### src/rtl/traffic_pkg.sv
// Shared encodings for the intersection light controller: light codes, timing-table
// selectors and the phase scheduler state encoding.
package traffic_pkg;

  typedef enum logic [1:0] {
    LightRed    = 2'b00,
    LightYellow = 2'b01,
    LightGreen  = 2'b10,
    LightOff    = 2'b11
  } light_e;

  typedef enum logic [1:0] {
    TimingA = 2'b00,
    TimingB = 2'b01,
    TimingC = 2'b10,
    TimingD = 2'b11
  } timing_e;

  typedef enum logic [1:0] {
    StIdle  = 2'b00,
    StLoad  = 2'b01,
    StCount = 2'b10,
    StDone  = 2'b11
  } sched_state_e;

endpackage

### src/rtl/sensor_debounce.sv
// Two-flop synchroniser followed by a debounce counter; the output only toggles after
// the synchronised input has disagreed with it for DEBOUNCE_TICKS consecutive cycles.
module sensor_debounce #(
  parameter int unsigned DEBOUNCE_TICKS = 500
) (
  input  logic clk,
  input  logic reset_n,
  input  logic din,
  output logic dout
);

  localparam int unsigned CntW = (DEBOUNCE_TICKS > 1) ? $clog2(DEBOUNCE_TICKS + 1) : 1;

  logic [1:0]      sync_q;
  logic [CntW-1:0] cnt_q, cnt_d;
  logic            dout_q, dout_d;

  always_comb begin
    cnt_d  = cnt_q;
    dout_d = dout_q;
    if (sync_q[1] == dout_q) begin
      cnt_d = '0;
    end else if (cnt_q == CntW'(DEBOUNCE_TICKS - 1)) begin
      // This cycle is the DEBOUNCE_TICKS-th consecutive disagreement.
      dout_d = ~dout_q;
      cnt_d  = '0;
    end else begin
      cnt_d = cnt_q + CntW'(1);
    end
  end

  always_ff @(posedge clk or negedge reset_n) begin
    if (!reset_n) begin
      sync_q <= '0;
      cnt_q  <= '0;
      dout_q <= 1'b0;
    end else begin
      sync_q <= {sync_q[0], din};
      cnt_q  <= cnt_d;
      dout_q <= dout_d;
    end
  end

  assign dout = dout_q;

endmodule

### src/rtl/phase_scheduler.sv
// Phase timer for the light state machine: counts secondsToCount seconds, pulses tick each
// second and finished at phase end, and debounces the three vehicle sensors.
module phase_scheduler
  import traffic_pkg::*;
#(
  parameter int unsigned CLK_HZ         = 10000,
  parameter int unsigned DEBOUNCE_TICKS = 500,
  parameter int unsigned SEC_W          = 16
) (
  input  logic             clk,
  input  logic             reset_n,
  input  logic             enable,
  input  logic             hold,
  input  logic [SEC_W-1:0] secondsToCount,
  input  logic             SNN_raw,
  input  logic             SNS_raw,
  input  logic             STH_raw,
  output logic             SNN,
  output logic             SNS,
  output logic             STH,
  output logic             finished,
  output logic             tick,
  output logic [SEC_W-1:0] remaining,
  output logic             busy
);

  localparam int unsigned PrescW = (CLK_HZ > 1) ? $clog2(CLK_HZ) : 1;

  sched_state_e      state_q, state_d;
  logic [PrescW-1:0] presc_q, presc_d;
  logic [SEC_W-1:0]  sec_rem_q, sec_rem_d;
  logic              presc_wrap;

  assign presc_wrap = (presc_q == PrescW'(CLK_HZ - 1));

  always_comb begin
    state_d   = state_q;
    presc_d   = presc_q;
    sec_rem_d = sec_rem_q;
    tick      = 1'b0;
    if (!enable) begin
      state_d   = StIdle;
      presc_d   = '0;
      sec_rem_d = '0;
    end else begin
      unique case (state_q)
        StIdle: state_d = StLoad;
        StLoad: begin
          state_d   = StCount;
          presc_d   = '0;
          // A zero-length request still runs for one second so finished always fires.
          sec_rem_d = (secondsToCount == '0) ? SEC_W'(1) : secondsToCount;
        end
        StCount: begin
          if (!hold) begin
            if (presc_wrap) begin
              presc_d = '0;
              tick    = 1'b1;
              if (sec_rem_q == SEC_W'(1)) begin
                state_d = StDone;
              end else begin
                sec_rem_d = sec_rem_q - SEC_W'(1);
              end
            end else begin
              presc_d = presc_q + PrescW'(1);
            end
          end
        end
        StDone:  state_d = StLoad;
        default: state_d = StIdle;
      endcase
    end
  end

  always_ff @(posedge clk or negedge reset_n) begin
    if (!reset_n) begin
      state_q   <= StIdle;
      presc_q   <= '0;
      sec_rem_q <= '0;
    end else begin
      state_q   <= state_d;
      presc_q   <= presc_d;
      sec_rem_q <= sec_rem_d;
    end
  end

  assign finished  = (state_q == StDone);
  assign busy      = (state_q != StIdle);
  assign remaining = (state_q == StCount || state_q == StDone) ? sec_rem_q : '0;

  sensor_debounce #(.DEBOUNCE_TICKS(DEBOUNCE_TICKS)) u_deb_snn (
    .clk    (clk),
    .reset_n(reset_n),
    .din    (SNN_raw),
    .dout   (SNN)
  );

  sensor_debounce #(.DEBOUNCE_TICKS(DEBOUNCE_TICKS)) u_deb_sns (
    .clk    (clk),
    .reset_n(reset_n),
    .din    (SNS_raw),
    .dout   (SNS)
  );

  sensor_debounce #(.DEBOUNCE_TICKS(DEBOUNCE_TICKS)) u_deb_sth (
    .clk    (clk),
    .reset_n(reset_n),
    .din    (STH_raw),
    .dout   (STH)
  );

endmodule

### config.mk
export PLATFORM = ihp-sg13g2
export DESIGN_NAME = phase_scheduler
export DESIGN_NICKNAME = d
export VERILOG_FILES = /design/src/rtl/traffic_pkg.sv /design/src/rtl/sensor_debounce.sv /design/src/rtl/phase_scheduler.sv
export SDC_FILE = /design/constraint.sdc
export NUM_CORES = 1
export LEC_CHECK = 0
export ABC_AREA = 0
export ABC_CLOCK_PERIOD_IN_PS = 1500
export BUFFER_PORTS_ARGS = -buffer_cell sg13g2_buf_2
export CAP_MARGIN = 20
export CELL_PAD_IN_SITES_DETAIL_PLACEMENT = 0
export CELL_PAD_IN_SITES_GLOBAL_PLACEMENT = 1
export CORE_MARGIN = 30
export CORE_UTILIZATION = 47
export CTS_CLUSTER_DIAMETER = 40
export DETAILED_ROUTE_END_ITERATION = 12
export PLACE_DENSITY_LB_ADDON = 0.3
export SETUP_SLACK_MARGIN = 0.15
export SLEW_MARGIN = 5
export SYNTH_ARGS = -nofsm -noshare
export SYNTH_HDL_FRONTEND = slang
export SYNTH_HIERARCHICAL = 1
export SYNTH_SLANG_ARGS = --single-unit
### constraint.sdc
create_clock -name clk -period 1.5 [get_ports clk]
set_input_delay 0 -clock clk [delete_from_list [all_inputs] [get_ports clk]]
set_output_delay 0 -clock clk [all_outputs]
set_load 0.1 [all_outputs]
# After elaboration in Yosys (flattened, before gate mapping)
# Cells that the tools add are included.
# W data, S select, Z words.
# totals
output_inout_bits	22
latchBits	0
romBits	0
mem_bits_rw	0
mem_count	0
input_bits	23
regBits	68
# op_classes
n_eq_ne	16
mux	26
multipliers	0
addsub	5
reduce_logical	11
n_div	0
shift	0
magnitude_cmp	0
n_bitwise	6
# op_table
cell	n
$mux W16	6
$mux W9	6
$mux W14	3
$pmux W16 S2	1
$pmux W14 S2	1
$add A9 B1 Y9 const B	3
$eq A9 B9 Y1 const B	3
$eq A16 B1 Y1 const B	1
$logic_not A16 Y1	1
$sub A16 B1 Y16 const B	1
$add A14 B1 Y14 const B	1
$eq A14 B14 Y1 const B	1
$ne A3 B3 Y1 const B	4
$mux W2	4
$reduce_and A2 Y1	4
$not A1 Y1	6
$pmux W2 S3	1
$eq A2 B2 Y1 const B	2
$mux W1	4
$reduce_and A4 Y1	1
$eq A1 B1 Y1	3
$ne A3 B1 Y1 const B	1
$reduce_and A3 Y1	1
$eq A2 B1 Y1 const B	1
4 further kinds	4

# Logic depth before layout (Yosys ltp)
# Gate-level depths: netlist of run 1.
# depth
depth_word	6
mapped_depth	7
depth_no_buf	6

# Cells and area by module
# Netlist of run 1, hierarchy kept.
# modules_own_cells
module	n_inst	seq_area_each_um2	area_each_um2	cells_each
phase_scheduler	1	1567.6	3828.2	270
sensor_debounce	3	587.9	977.9	51

# Worst setup path after synthesis of run 1
# No wires, ideal clock.
# synth_timing
kind	register -> register
from	register presc_q[0]
to	register sec_rem_q[12]
path_stages_with_launch	8
setup_ns	0.116
required_time_ns	1.384
path_buffers	1
t_arrival_ns	1.120
setup_slack_ns	0.264
synth_period_minus_slack_ns	1.236
path_cell_list	dfrbpq_1 -> and4_1 -> nand3_1 -> nor3_2 -> buf_8 -> nand4_1 -> a21o_1 -> nand2_1
# synth_via
elab_chain_len	3
# synth_rtl
element	line_no	text
start: declaration	phase_scheduler.sv:30	logic [PrescW-1:0] presc_q, presc_d;
start signal: assignment	phase_scheduler.sv:82	presc_q <= presc_d;
$eq A14 B14 Y1	phase_scheduler.sv:34	assign presc_wrap = (presc_q == PrescW'(CLK_HZ - 1));
$ne A3 B3 Y1 (no source line)	--	
$reduce_and A4 Y1 (no source line)	--	
end signal: assignment	phase_scheduler.sv:83	sec_rem_q <= sec_rem_d;
end: declaration	phase_scheduler.sv:31	logic [SEC_W-1:0] sec_rem_q, sec_rem_d;
# No other way between the ends.
# A chain may end at the register's enable or synchronous reset.

# Worst setup path in the final report of run 1
# layout_timing
from	register presc_q[2]
to	output port tick
# layout_via
elab_chain_len	5
# layout_rtl
element	line_no	text
$eq A14 B14 Y1	phase_scheduler.sv:34	
$mux W1	phase_scheduler.sv:56	if (presc_wrap) begin
$mux W1	phase_scheduler.sv:55	if (!hold) begin
$mux W1	phase_scheduler.sv:46	unique case (state_q)
$mux W1	phase_scheduler.sv:41	if (!enable) begin
end: declaration	phase_scheduler.sv:22	output logic tick,
# No other way between the ends.

==> flow_summary.yaml, run 1 <==
synthesis:
  syn-cell-area_um2: 6762
  synth_cells: 423
  yosysWarnings: 6
  yosysUniqueCellTypes: 32
  synth_seq_cells: 68
  yosysSeqAreaShare: 0.4927
  avgSynthCellArea_um2: 15.99
  synth_nets: 446
  synth_top_flop_cell: "dfrbpq_1"
timing:
  final.setup.tns_ps: 0
  drv_slew: 0
  fmax_mhz: 772.7
  hold_violations: 0
  rsz0062_at_grt: "yes"
  fin_crit_sh: 0.8627
  skew_ps: 8.796
  tightest_slew_ps: 309.5
  relSlewSlack: 0.8766
  finalSetupViolCount: 0
  fin_crit_ps: 1294
  drv_fanout: 1
pwr:
  power_frac_seq: 0.578
  p_per_area_nw_per_um2: 529.5
  pwr-share-clk: 0.300
  power_switching_w: 0.0009249
  p_int_w: 0.003609
  leakagePower_nw: 387.2
  irDropWorstVdd_v: 0.008607
  swShare: 0.2040
  p_comb_frac: 0.122
floorplanning:
  num_rows: 31
  start_util: 0.4828
  die_area_um2: 32380
  nWellTaps: 0
  die_x_um: 180.0
  io_pins: 45
  die_h_um: 180.0
  core_um2: 14010
global_routing:
  antenna_found_initial: 0
  grt_pass1_wl_um: 22220
  grtUsageTotal: 0.06066
  grt_pass1_vias: 3571
  grt.overflow.total: 0
  grt_max_degree: 17
detailed_routing:
  drc: 0
  postRouteAntennaNets: 0
  drt_first_pass_iters: 4
  drt_iter0_drc: 190
  vias: 3583
  finalWirelength_um: 14440
  detail_route.wl_per_cell_um: 24.80
  viasPerCell: 6.156
cts:
  cts_max_level: 4
  cts_inserted_buffers: 17
  cts_tree: "done"
  cts-root-buf: "buf_4"
  cts.sinks: 68
  max-clock-path-buffers: 2
  clk_latency_ps: 340
  cts.clk_slew.worst_paths_ps: 30
critical_path:
  critPathMaxFanout: 4
  required_ps: 1500
  critPathLaunchType: "register"
  end_kind: "output port"
  crit_type: "register to output port"
  arrival_ps: 1290
status:
  status: "complete, but fails checks"
  failed_checks: "max-fanout violations"
finish:
  syn_to_final_growth_pct: 26.64
  antenna_cells: 0
  drive_gt1_frac: 0.1804
  instances_no_fill: 582
  layout.nets: 595
flow_run:
  cap_violations: 0
place:
  place_congestion: 0.5073
  place.port_buffers: 44
  hpwl_um: 10600
  dp_cells: 495
hold_path:
  hp-class: "primary input to register"
per-stage QoR:
stage                 util  instance area (um^2)  worst slack [ps]  power [W]  hold slack [ps]
finish              0.6115                  8564             205.9   0.004534            124.8
global placement    0.5270                  7381             39.86   0.003090            91.97
detailed placement  0.5270                  7381             134.3   0.003091            91.40
global route        0.6115                  8564             132.7   0.004688            90.62
CTS                 0.5898                  8261             154.4   0.004498            108.0
floorplan                -                  6762             263.7   0.002919            32.23
final timing paths:
check / startpoint / to / slack, ps / depth (start not counted)
min in group asynchronous: reset_n / sec_rem_q[11] / 270 / 2
max in group asynchronous: reset_n / u_deb_snn/cnt_q[0] / 670 / 4
setup reg to reg: sec_rem_q[9] / sec_rem_q[10] / 220 / 8
hold reg to reg: u_deb_sth/sync_q[0] / u_deb_sth/sync_q[1] / 190 / 0
setup / recovery: presc_q[2] / tick / 210 / 6
hold / removal: STH_raw / u_deb_sth/sync_q[0] / 120 / 2
placed cells by master, fill, tap and decap left out, types with 9 or more instances in the layout:
cell and count:
a21o_1 9, a21oi_1 31, a22oi_1 12, and2_1 26, buf_1 60, buf_2 54, buf_8 17, dfrbpq_1 60
dlygate4sd3_1 22, inv_1 26, nand2_1 26, nand3_1 25, nor2_1 51, nor3_1 12, o21ai_1 44, or3_1 9
xnor2_1 13, xor2_1 14
power by group through the flow:
stage / registers [W] / clock network [W] / logic [W]
2_1_floorplan: 0.00262 / 0 / 0.000295
3_3_place_gp: 0.00264 / 0 / 0.000448
3_5_place_dp: 0.00264 / 0 / 0.000447
4_1_cts: 0.00262 / 0.00139 / 0.000491
5_1_grt: 0.00263 / 0.00146 / 0.000596
6_report: 0.00262 / 0.00136 / 0.000553
repair_timing:
action,4_1_cts,5_1_grt
endpoints found under the setup margin,8,27
hold buffers,22,0
pin swaps,3,14
setup buffers,5,31
hold endpoints to repair,31,0
gates resized for setup,7,28
cloned,0,0
metal layers:
layer,global-route usage,wire length (um),vias up
Metal5,0,27,-
Metal4,0,469,3
Metal3,0.09512,6322,78
Metal2,0.1540,7617,1657
Metal1,-,-,1845
cells in the mapped netlist, drive strengths merged (11+ instances only):
| library cell | count | area (um^2) |
|---|---|---|
| dfrbpq | 68 | 3331 |
| nor2 | 53 | 384.7 |
| o21ai | 44 | 399.2 |
| a21oi | 33 | 304.8 |
| nand2 | 30 | 228.6 |
| and2 | 27 | 244.9 |
| nand3 | 25 | 226.8 |
| inv | 14 | 76.20 |
| nor3 | 14 | 141.5 |
| xor2 | 14 | 203.2 |
| xnor2 | 13 | 188.7 |
| a22oi | 12 | 130.2 |
| buf | 11 | 99.79 |
sequential cells by signal (all words and copies together) (netlist names):
signal,flops
sec_rem_q,16
presc_q,14
u_deb_snn/cnt_q,9
u_deb_sns/cnt_q,9
u_deb_sth/cnt_q,9
state_q,2
u_deb_snn/sync_q,2
u_deb_sns/sync_q,2
u_deb_sth/sync_q,2
u_deb_snn/dout,1
u_deb_sns/dout,1
u_deb_sth/dout,1
worst max-delay path, stage by stage, from the launching register on:
cell and delay, ps:
dfrbpq_2 200, and4_1 190, nand3_1 130, buf_2 130
nor2_2 80, and2_2 140, buf_16 90
cell families (layout without fill, tap and decap cells):
group	count (synthesis)	in the layout	share of synthesized area
AND/OR/NAND/NOR	202	202	0.2750
buffers and inverters	25	184	0.02603
multiplexers	3	3	0.008050
AO/OA/AOI/OAI	98	98	0.1403
flip-flops	68	68	0.4927
XOR/XNOR	27	27	0.05796
cell type report:
type	count	area [um^2]
inverter	14	76.20
fill	752	5441
clock inverter	12	65.32
sequential	68	3346
multi-input combinational	330	3288
timing repair buffer	141	1397
clock buffer	17	391.9
Note: power is estimated with default switching activity, not from simulation.
==> inputs of run 2 (changes only) <==
- CORE_ASPECT_RATIO: not set -> 0.9
==> flow_summary.yaml, run 2 (same netlist as run 1, synthesis figures left out) <==
timing:
  skew_ps: 8.470
  hold_violations: 0
  fin_crit_ps: 1306
  drv_slew: 0
  fmax_mhz: 765.9
  rsz0062_at_grt: "yes"
  holdWs_ps: 125.2
  drv_fanout: 1
  finalSetupViolCount: 0
  tightest_slew_ps: 304.0
  fin_crit_sh: 0.8705
  relSlewSlack: 0.8787
  final.setup.tns_ps: 0
finish:
  syn_to_final_growth_pct: 24.12
  multi_input_area_um2: 3288
  final_common_cell: "dfrbpq_1"
  largest_register_ffs: 16
  fillers: 755
  top_regs: "sec_rem_q: 16 flops, presc_q: 14 flops"
  stdcell_area_um2: 8393
  layout.nets: 568
  ff_latch_area_um2: 3340
  top_register: "sec_rem_q"
  antenna_cells: 0
  drive_gt1_frac: 0.1748
  final_cell_mix: "63 x dfrbpq_1, 52 x nor2_1, 44 x o21ai_1"
  instances_no_fill: 555
status:
  failed_checks: "max-fanout violations"
  status: "complete, but fails checks"
critical_path:
  arrival_ps: 1500
  rr_startpoint: "sec_rem_q[0]"
  critPathMaxFanout: 5
  required_ps: 1700
  critPathLaunch: "sec_rem_q[0]"
  end_kind: "register"
  crit_type: "register to register"
  critPathLaunchType: "register"
detailed_routing:
  finalWirelength_um: 14070
  drt_first_pass_iters: 4
  drt_iter0_drc: 138
  postRouteAntennaNets: 0
  viasPerCell: 6.115
  detail_route.wl_per_cell_um: 25.36
  vias: 3394
  drc: 0
floorplanning:
  io_pins: 45
  num_rows: 30
  core_um2: 14260
  die_h_um: 173.8
  die_x_um: 186.4
  nWellTaps: 0
  die_area_um2: 32400
  start_util: 0.4742
place:
  placed_cell_area_um2: 7321
  place_congestion: 0.4972
  place.port_buffers: 44
  hpwl_um: 10460
  dp_cells: 491
cts:
  clk_latency_ps: 330
  max-clock-path-buffers: 2
  cts_tree: "done"
  cts.clk_slew.worst_paths_ps: 30
  cts_inserted_buffers: 17
  cts.sinks: 68
  cts-root-buf: "buf_4"
  cts_max_level: 4
pwr:
  leakagePower_nw: 417.1
  p_per_area_nw_per_um2: 538.2
  irDropWorstVdd_v: 0.01079
  power_w: 0.004517
flow_run:
  cap_violations: 0
global_routing:
  grt_max_degree: 17
  grt.overflow.total: 0
  grt_pass1_vias: 3533
  antenna_found_initial: 0
  grtUsageTotal: 0.05991
  grt_pass1_wl_um: 22370
hold_path:
  hp-class: "primary input to register"
  holdCritStartpoint: "SNN_raw"
## run 2: cell types whose count changed in the layout (fill, tap and decap cells not counted), moves of 3 or more
| cell | before | now |
|---|---|---|
| buf_1 | 60 | 34 |
| buf_2 | 54 | 43 |
| buf_4 | 4 | 14 |
| dfrbpq_1 | 60 | 63 |
| dfrbpq_2 | 8 | 5 |
| nor2b_1 | 1 | 4 |
| nor2b_2 | 4 | 1 |
## run 2: per-layer routing
metal,up-vias,track usage,routed length [um]
Metal5,-,0,9
Metal2,1546,0.1442,7399
Metal1,1786,-,-
Metal3,60,0.09938,6272
Metal4,2,0,392
## run 2: path summary, 6_finish.rpt
path | endpoint | slack [ps] | cells past startpoint
worst min-delay path | u_deb_snn/sync_q[0] | 130 | 2
worst max register to register | sec_rem_q[15] | 190 | 7
worst max-delay path | sec_rem_q[15] | 190 | 7
worst min register to register | u_deb_snn/sync_q[1] | 200 | 0
max in group asynchronous | presc_q[13] | 710 | 4
min in group asynchronous | sec_rem_q[11] | 300 | 2
## run 2: repair_timing
item                                    4_1_cts  5_1_grt
gates resized for setup                      18       17
pin swaps                                     6       14
setup buffers                                 5        8
endpoints found under the hold margin        28        0
hold buffers                                 22        0
endpoints found under the setup margin       25       31
## run 2: critical path: stages, from the launching register on
cell	delay [ps]
dfrbpq_1	210
nor3_1	160
nand3_1	190
nor3_2	190
buf_2	140
and2_1	110
a22oi_1	60
o21ai_1	110
## run 2: cell type report
type / instances / area share
Inverter: 14 / 0.009079
Clock buffer: 17 / 0.04669
Clock inverter: 12 / 0.007782
Multi-Input combinational cell: 330 / 0.3917
Timing Repair Buffer: 114 / 0.1468
Sequential cell: 68 / 0.3980
## run 2: metrics by stage
step / setup WS, ps / utilization
finish: 194.3 / 0.5886
global route: 65.22 / 0.5886
CTS: 116.6 / 0.5799
detailed placement: 57.19 / 0.5134
global placement: 52.19 / 0.5134
floorplan: 263.7 / -
## run 2: power by group
part	switching [W]	total (W)	internal, W
logic	0.000321	0.000534	0.000213
clock network	0.000535	0.00136	0.000827
registers	0.0000643	0.00262	0.00256
==> inputs of run 3 (changes only) <==
- CORE_ASPECT_RATIO: 0.9 -> 2
==> flow_summary.yaml, run 3 (same netlist as run 1, synthesis figures left out) <==
status:
  status: "complete, but fails checks"
  failed_checks: "max-fanout violations"
finish:
  final_cell_mix: "63 x buf_1, 62 x dfrbpq_1, 53 x buf_2"
  top_register: "sec_rem_q"
  top_regs: "sec_rem_q: 16 flops, presc_q: 14 flops"
  layout.nets: 592
  final_common_cell: "buf_1"
  antenna_cells: 0
  syn_to_final_growth_pct: 31.71
  largest_register_ffs: 16
  drive_gt1_frac: 0.1900
timing:
  fmax_mhz: 761.2
  relSlewSlack: 0.8755
  fin_crit_ps: 1314
  tightest_slew_ps: 312.2
  drv_fanout: 1
  skew_ps: 13.08
  final.setup.tns_ps: 0
  rsz0062_at_grt: "no"
  hold_violations: 0
  finalSetupViolCount: 0
  fin_crit_sh: 0.8759
  drv_slew: 0
critical_path:
  crit_path_max_incr_delay_ps: 250
  critPathLaunch: "sec_rem_q[3]"
  required_ps: 1670
  arrival_ps: 1480
  crit_chain: "nor4_2 -> nor2b_2 -> nand3_1 -> a21oi_2 -> a21oi_1 -> a21o_1"
  rr_startpoint: "sec_rem_q[3]"
  critPathLaunchType: "register"
  crit_slowest_cell: "a21oi_2"
  critPathMaxFanout: 7
  end_kind: "register"
  crit_type: "register to register"
pwr:
  power_frac_seq: 0.480
  power_w: 0.005455
  pwr-share-clk: 0.416
  p_int_w: 0.004393
  p_comb_frac: 0.104
  irDropWorstVdd_v: 0.006117
  swShare: 0.1947
  power_switching_w: 0.001062
  leakagePower_nw: 374.9
  p_per_area_nw_per_um2: 612.5
cts:
  cts.sinks: 68
  cts_inserted_buffers: 17
  cts.clk_slew.worst_paths_ps: 30
  cts_max_level: 4
  cts-root-buf: "buf_8"
  max-clock-path-buffers: 2
  clk_latency_ps: 300
  cts_tree: "done"
floorplanning:
  start_util: 0.4813
  die_area_um2: 33250
  num_rows: 44
  nWellTaps: 0
  core_um2: 14050
  io_pins: 45
  die_h_um: 229.6
  die_x_um: 144.8
flow_run:
  cap_violations: 0
place:
  place_congestion: 0.5220
  hpwl_um: 12070
  place.port_buffers: 44
hold_path:
  hp-class: "primary input to register"
  holdCritStartpoint: "hold"
detailed_routing:
  drt_first_pass_iters: 5
  drc: 0
  postRouteAntennaNets: 0
  drt_iter0_drc: 285
  vias: 3703
  finalWirelength_um: 15720
  viasPerCell: 6.396
  detail_route.wl_per_cell_um: 27.15
global_routing:
  antenna_found_initial: 0
  grt_pass1_wl_um: 23520
  grtUsageTotal: 0.06397
  grt.overflow.total: 0
  grt_pass1_vias: 3324
  grt_max_degree: 17
==> run 3: changes by cell type in the layout (fill, tap and decap cells not counted), moves of 4 or more <==
cell,previous run,this run
buf_8,18,2
buf_16,0,17
buf_1,34,63
dlygate4sd3_1,22,18
buf_2,43,53
buf_4,14,2
==> run 3: repair_timing <==
| action | in CTS | in global routing |
|---|---|---|
| pin swaps | 4 | 13 |
| endpoints found under the setup margin | 11 | 23 |
| endpoints found under the hold margin | 19 | 0 |
| resized for setup | 6 | 24 |
| gates cloned | 0 | 0 |
| hold buffers | 18 | 0 |
| setup buffers | 5 | 22 |
==> run 3: path summary, 6_finish.rpt <==
path                                             to  slack (ps)  cells after the start
worst max register to register         sec_rem_q[6]         190                      6
min in group asynchronous              sec_rem_q[5]          50                      3
worst min-delay path                    presc_q[12]          30                      4
worst max-delay path                   sec_rem_q[6]         190                      6
max in group asynchronous             sec_rem_q[15]         950                      4
worst min register to register  u_deb_snn/sync_q[1]         190                      0
==> run 3: through the flow <==
stage	instance area [um^2]	instances	setup WS (ps)	hold slack (ps)	utilization
final	8907	579	186.2	27.52	0.6339
after global routing	8907	579	89.82	21.68	0.6339
after CTS	8653	557	108.2	10.27	0.6158
after detailed placement	7483	505	74.06	95.87	0.5325
after global placement	7475	504	82.17	91.13	0.5320
after floorplan	6762	423	263.7	32.23	-
==> run 3: metal layers <==
layer / up-vias / routed length [um] / GRT usage / part of all wire
Metal5: - / 4 / 0 / 0.00025
Metal4: 4 / 1383 / 0.006218 / 0.088
Metal3: 154 / 5402 / 0.07634 / 0.34
Metal2: 1701 / 8932 / 0.1892 / 0.57
Metal1: 1844 / - / - / -
==> run 3: final cells by class <==
type,count,area [um^2]
clock buffers,17,749.3
clock inverters,12,65.32
fillers,747,5144
inverters,14,76.20
multi-input cells,330,3344
flip-flops and latches,68,3342
repair buffers,138,1330
==> run 3: power by group through the flow <==
stage | logic (W) | clock network (W) | registers [W]
final | 0.000568 | 0.00227 | 0.00262
after global routing | 0.000611 | 0.00239 | 0.00263
after CTS | 0.000530 | 0.00231 | 0.00262
after detailed placement | 0.000494 | 0 | 0.00264
after global placement | 0.000490 | 0 | 0.00263
after floorplan | 0.000295 | 0 | 0.00262
==> run 3: worst max-delay path, delay by kind of cell (launching register included) <==
kind / cells / cell delay [ps]
compound gates: 3 / 450
flops: 1 / 200
simple gates: 3 / 530
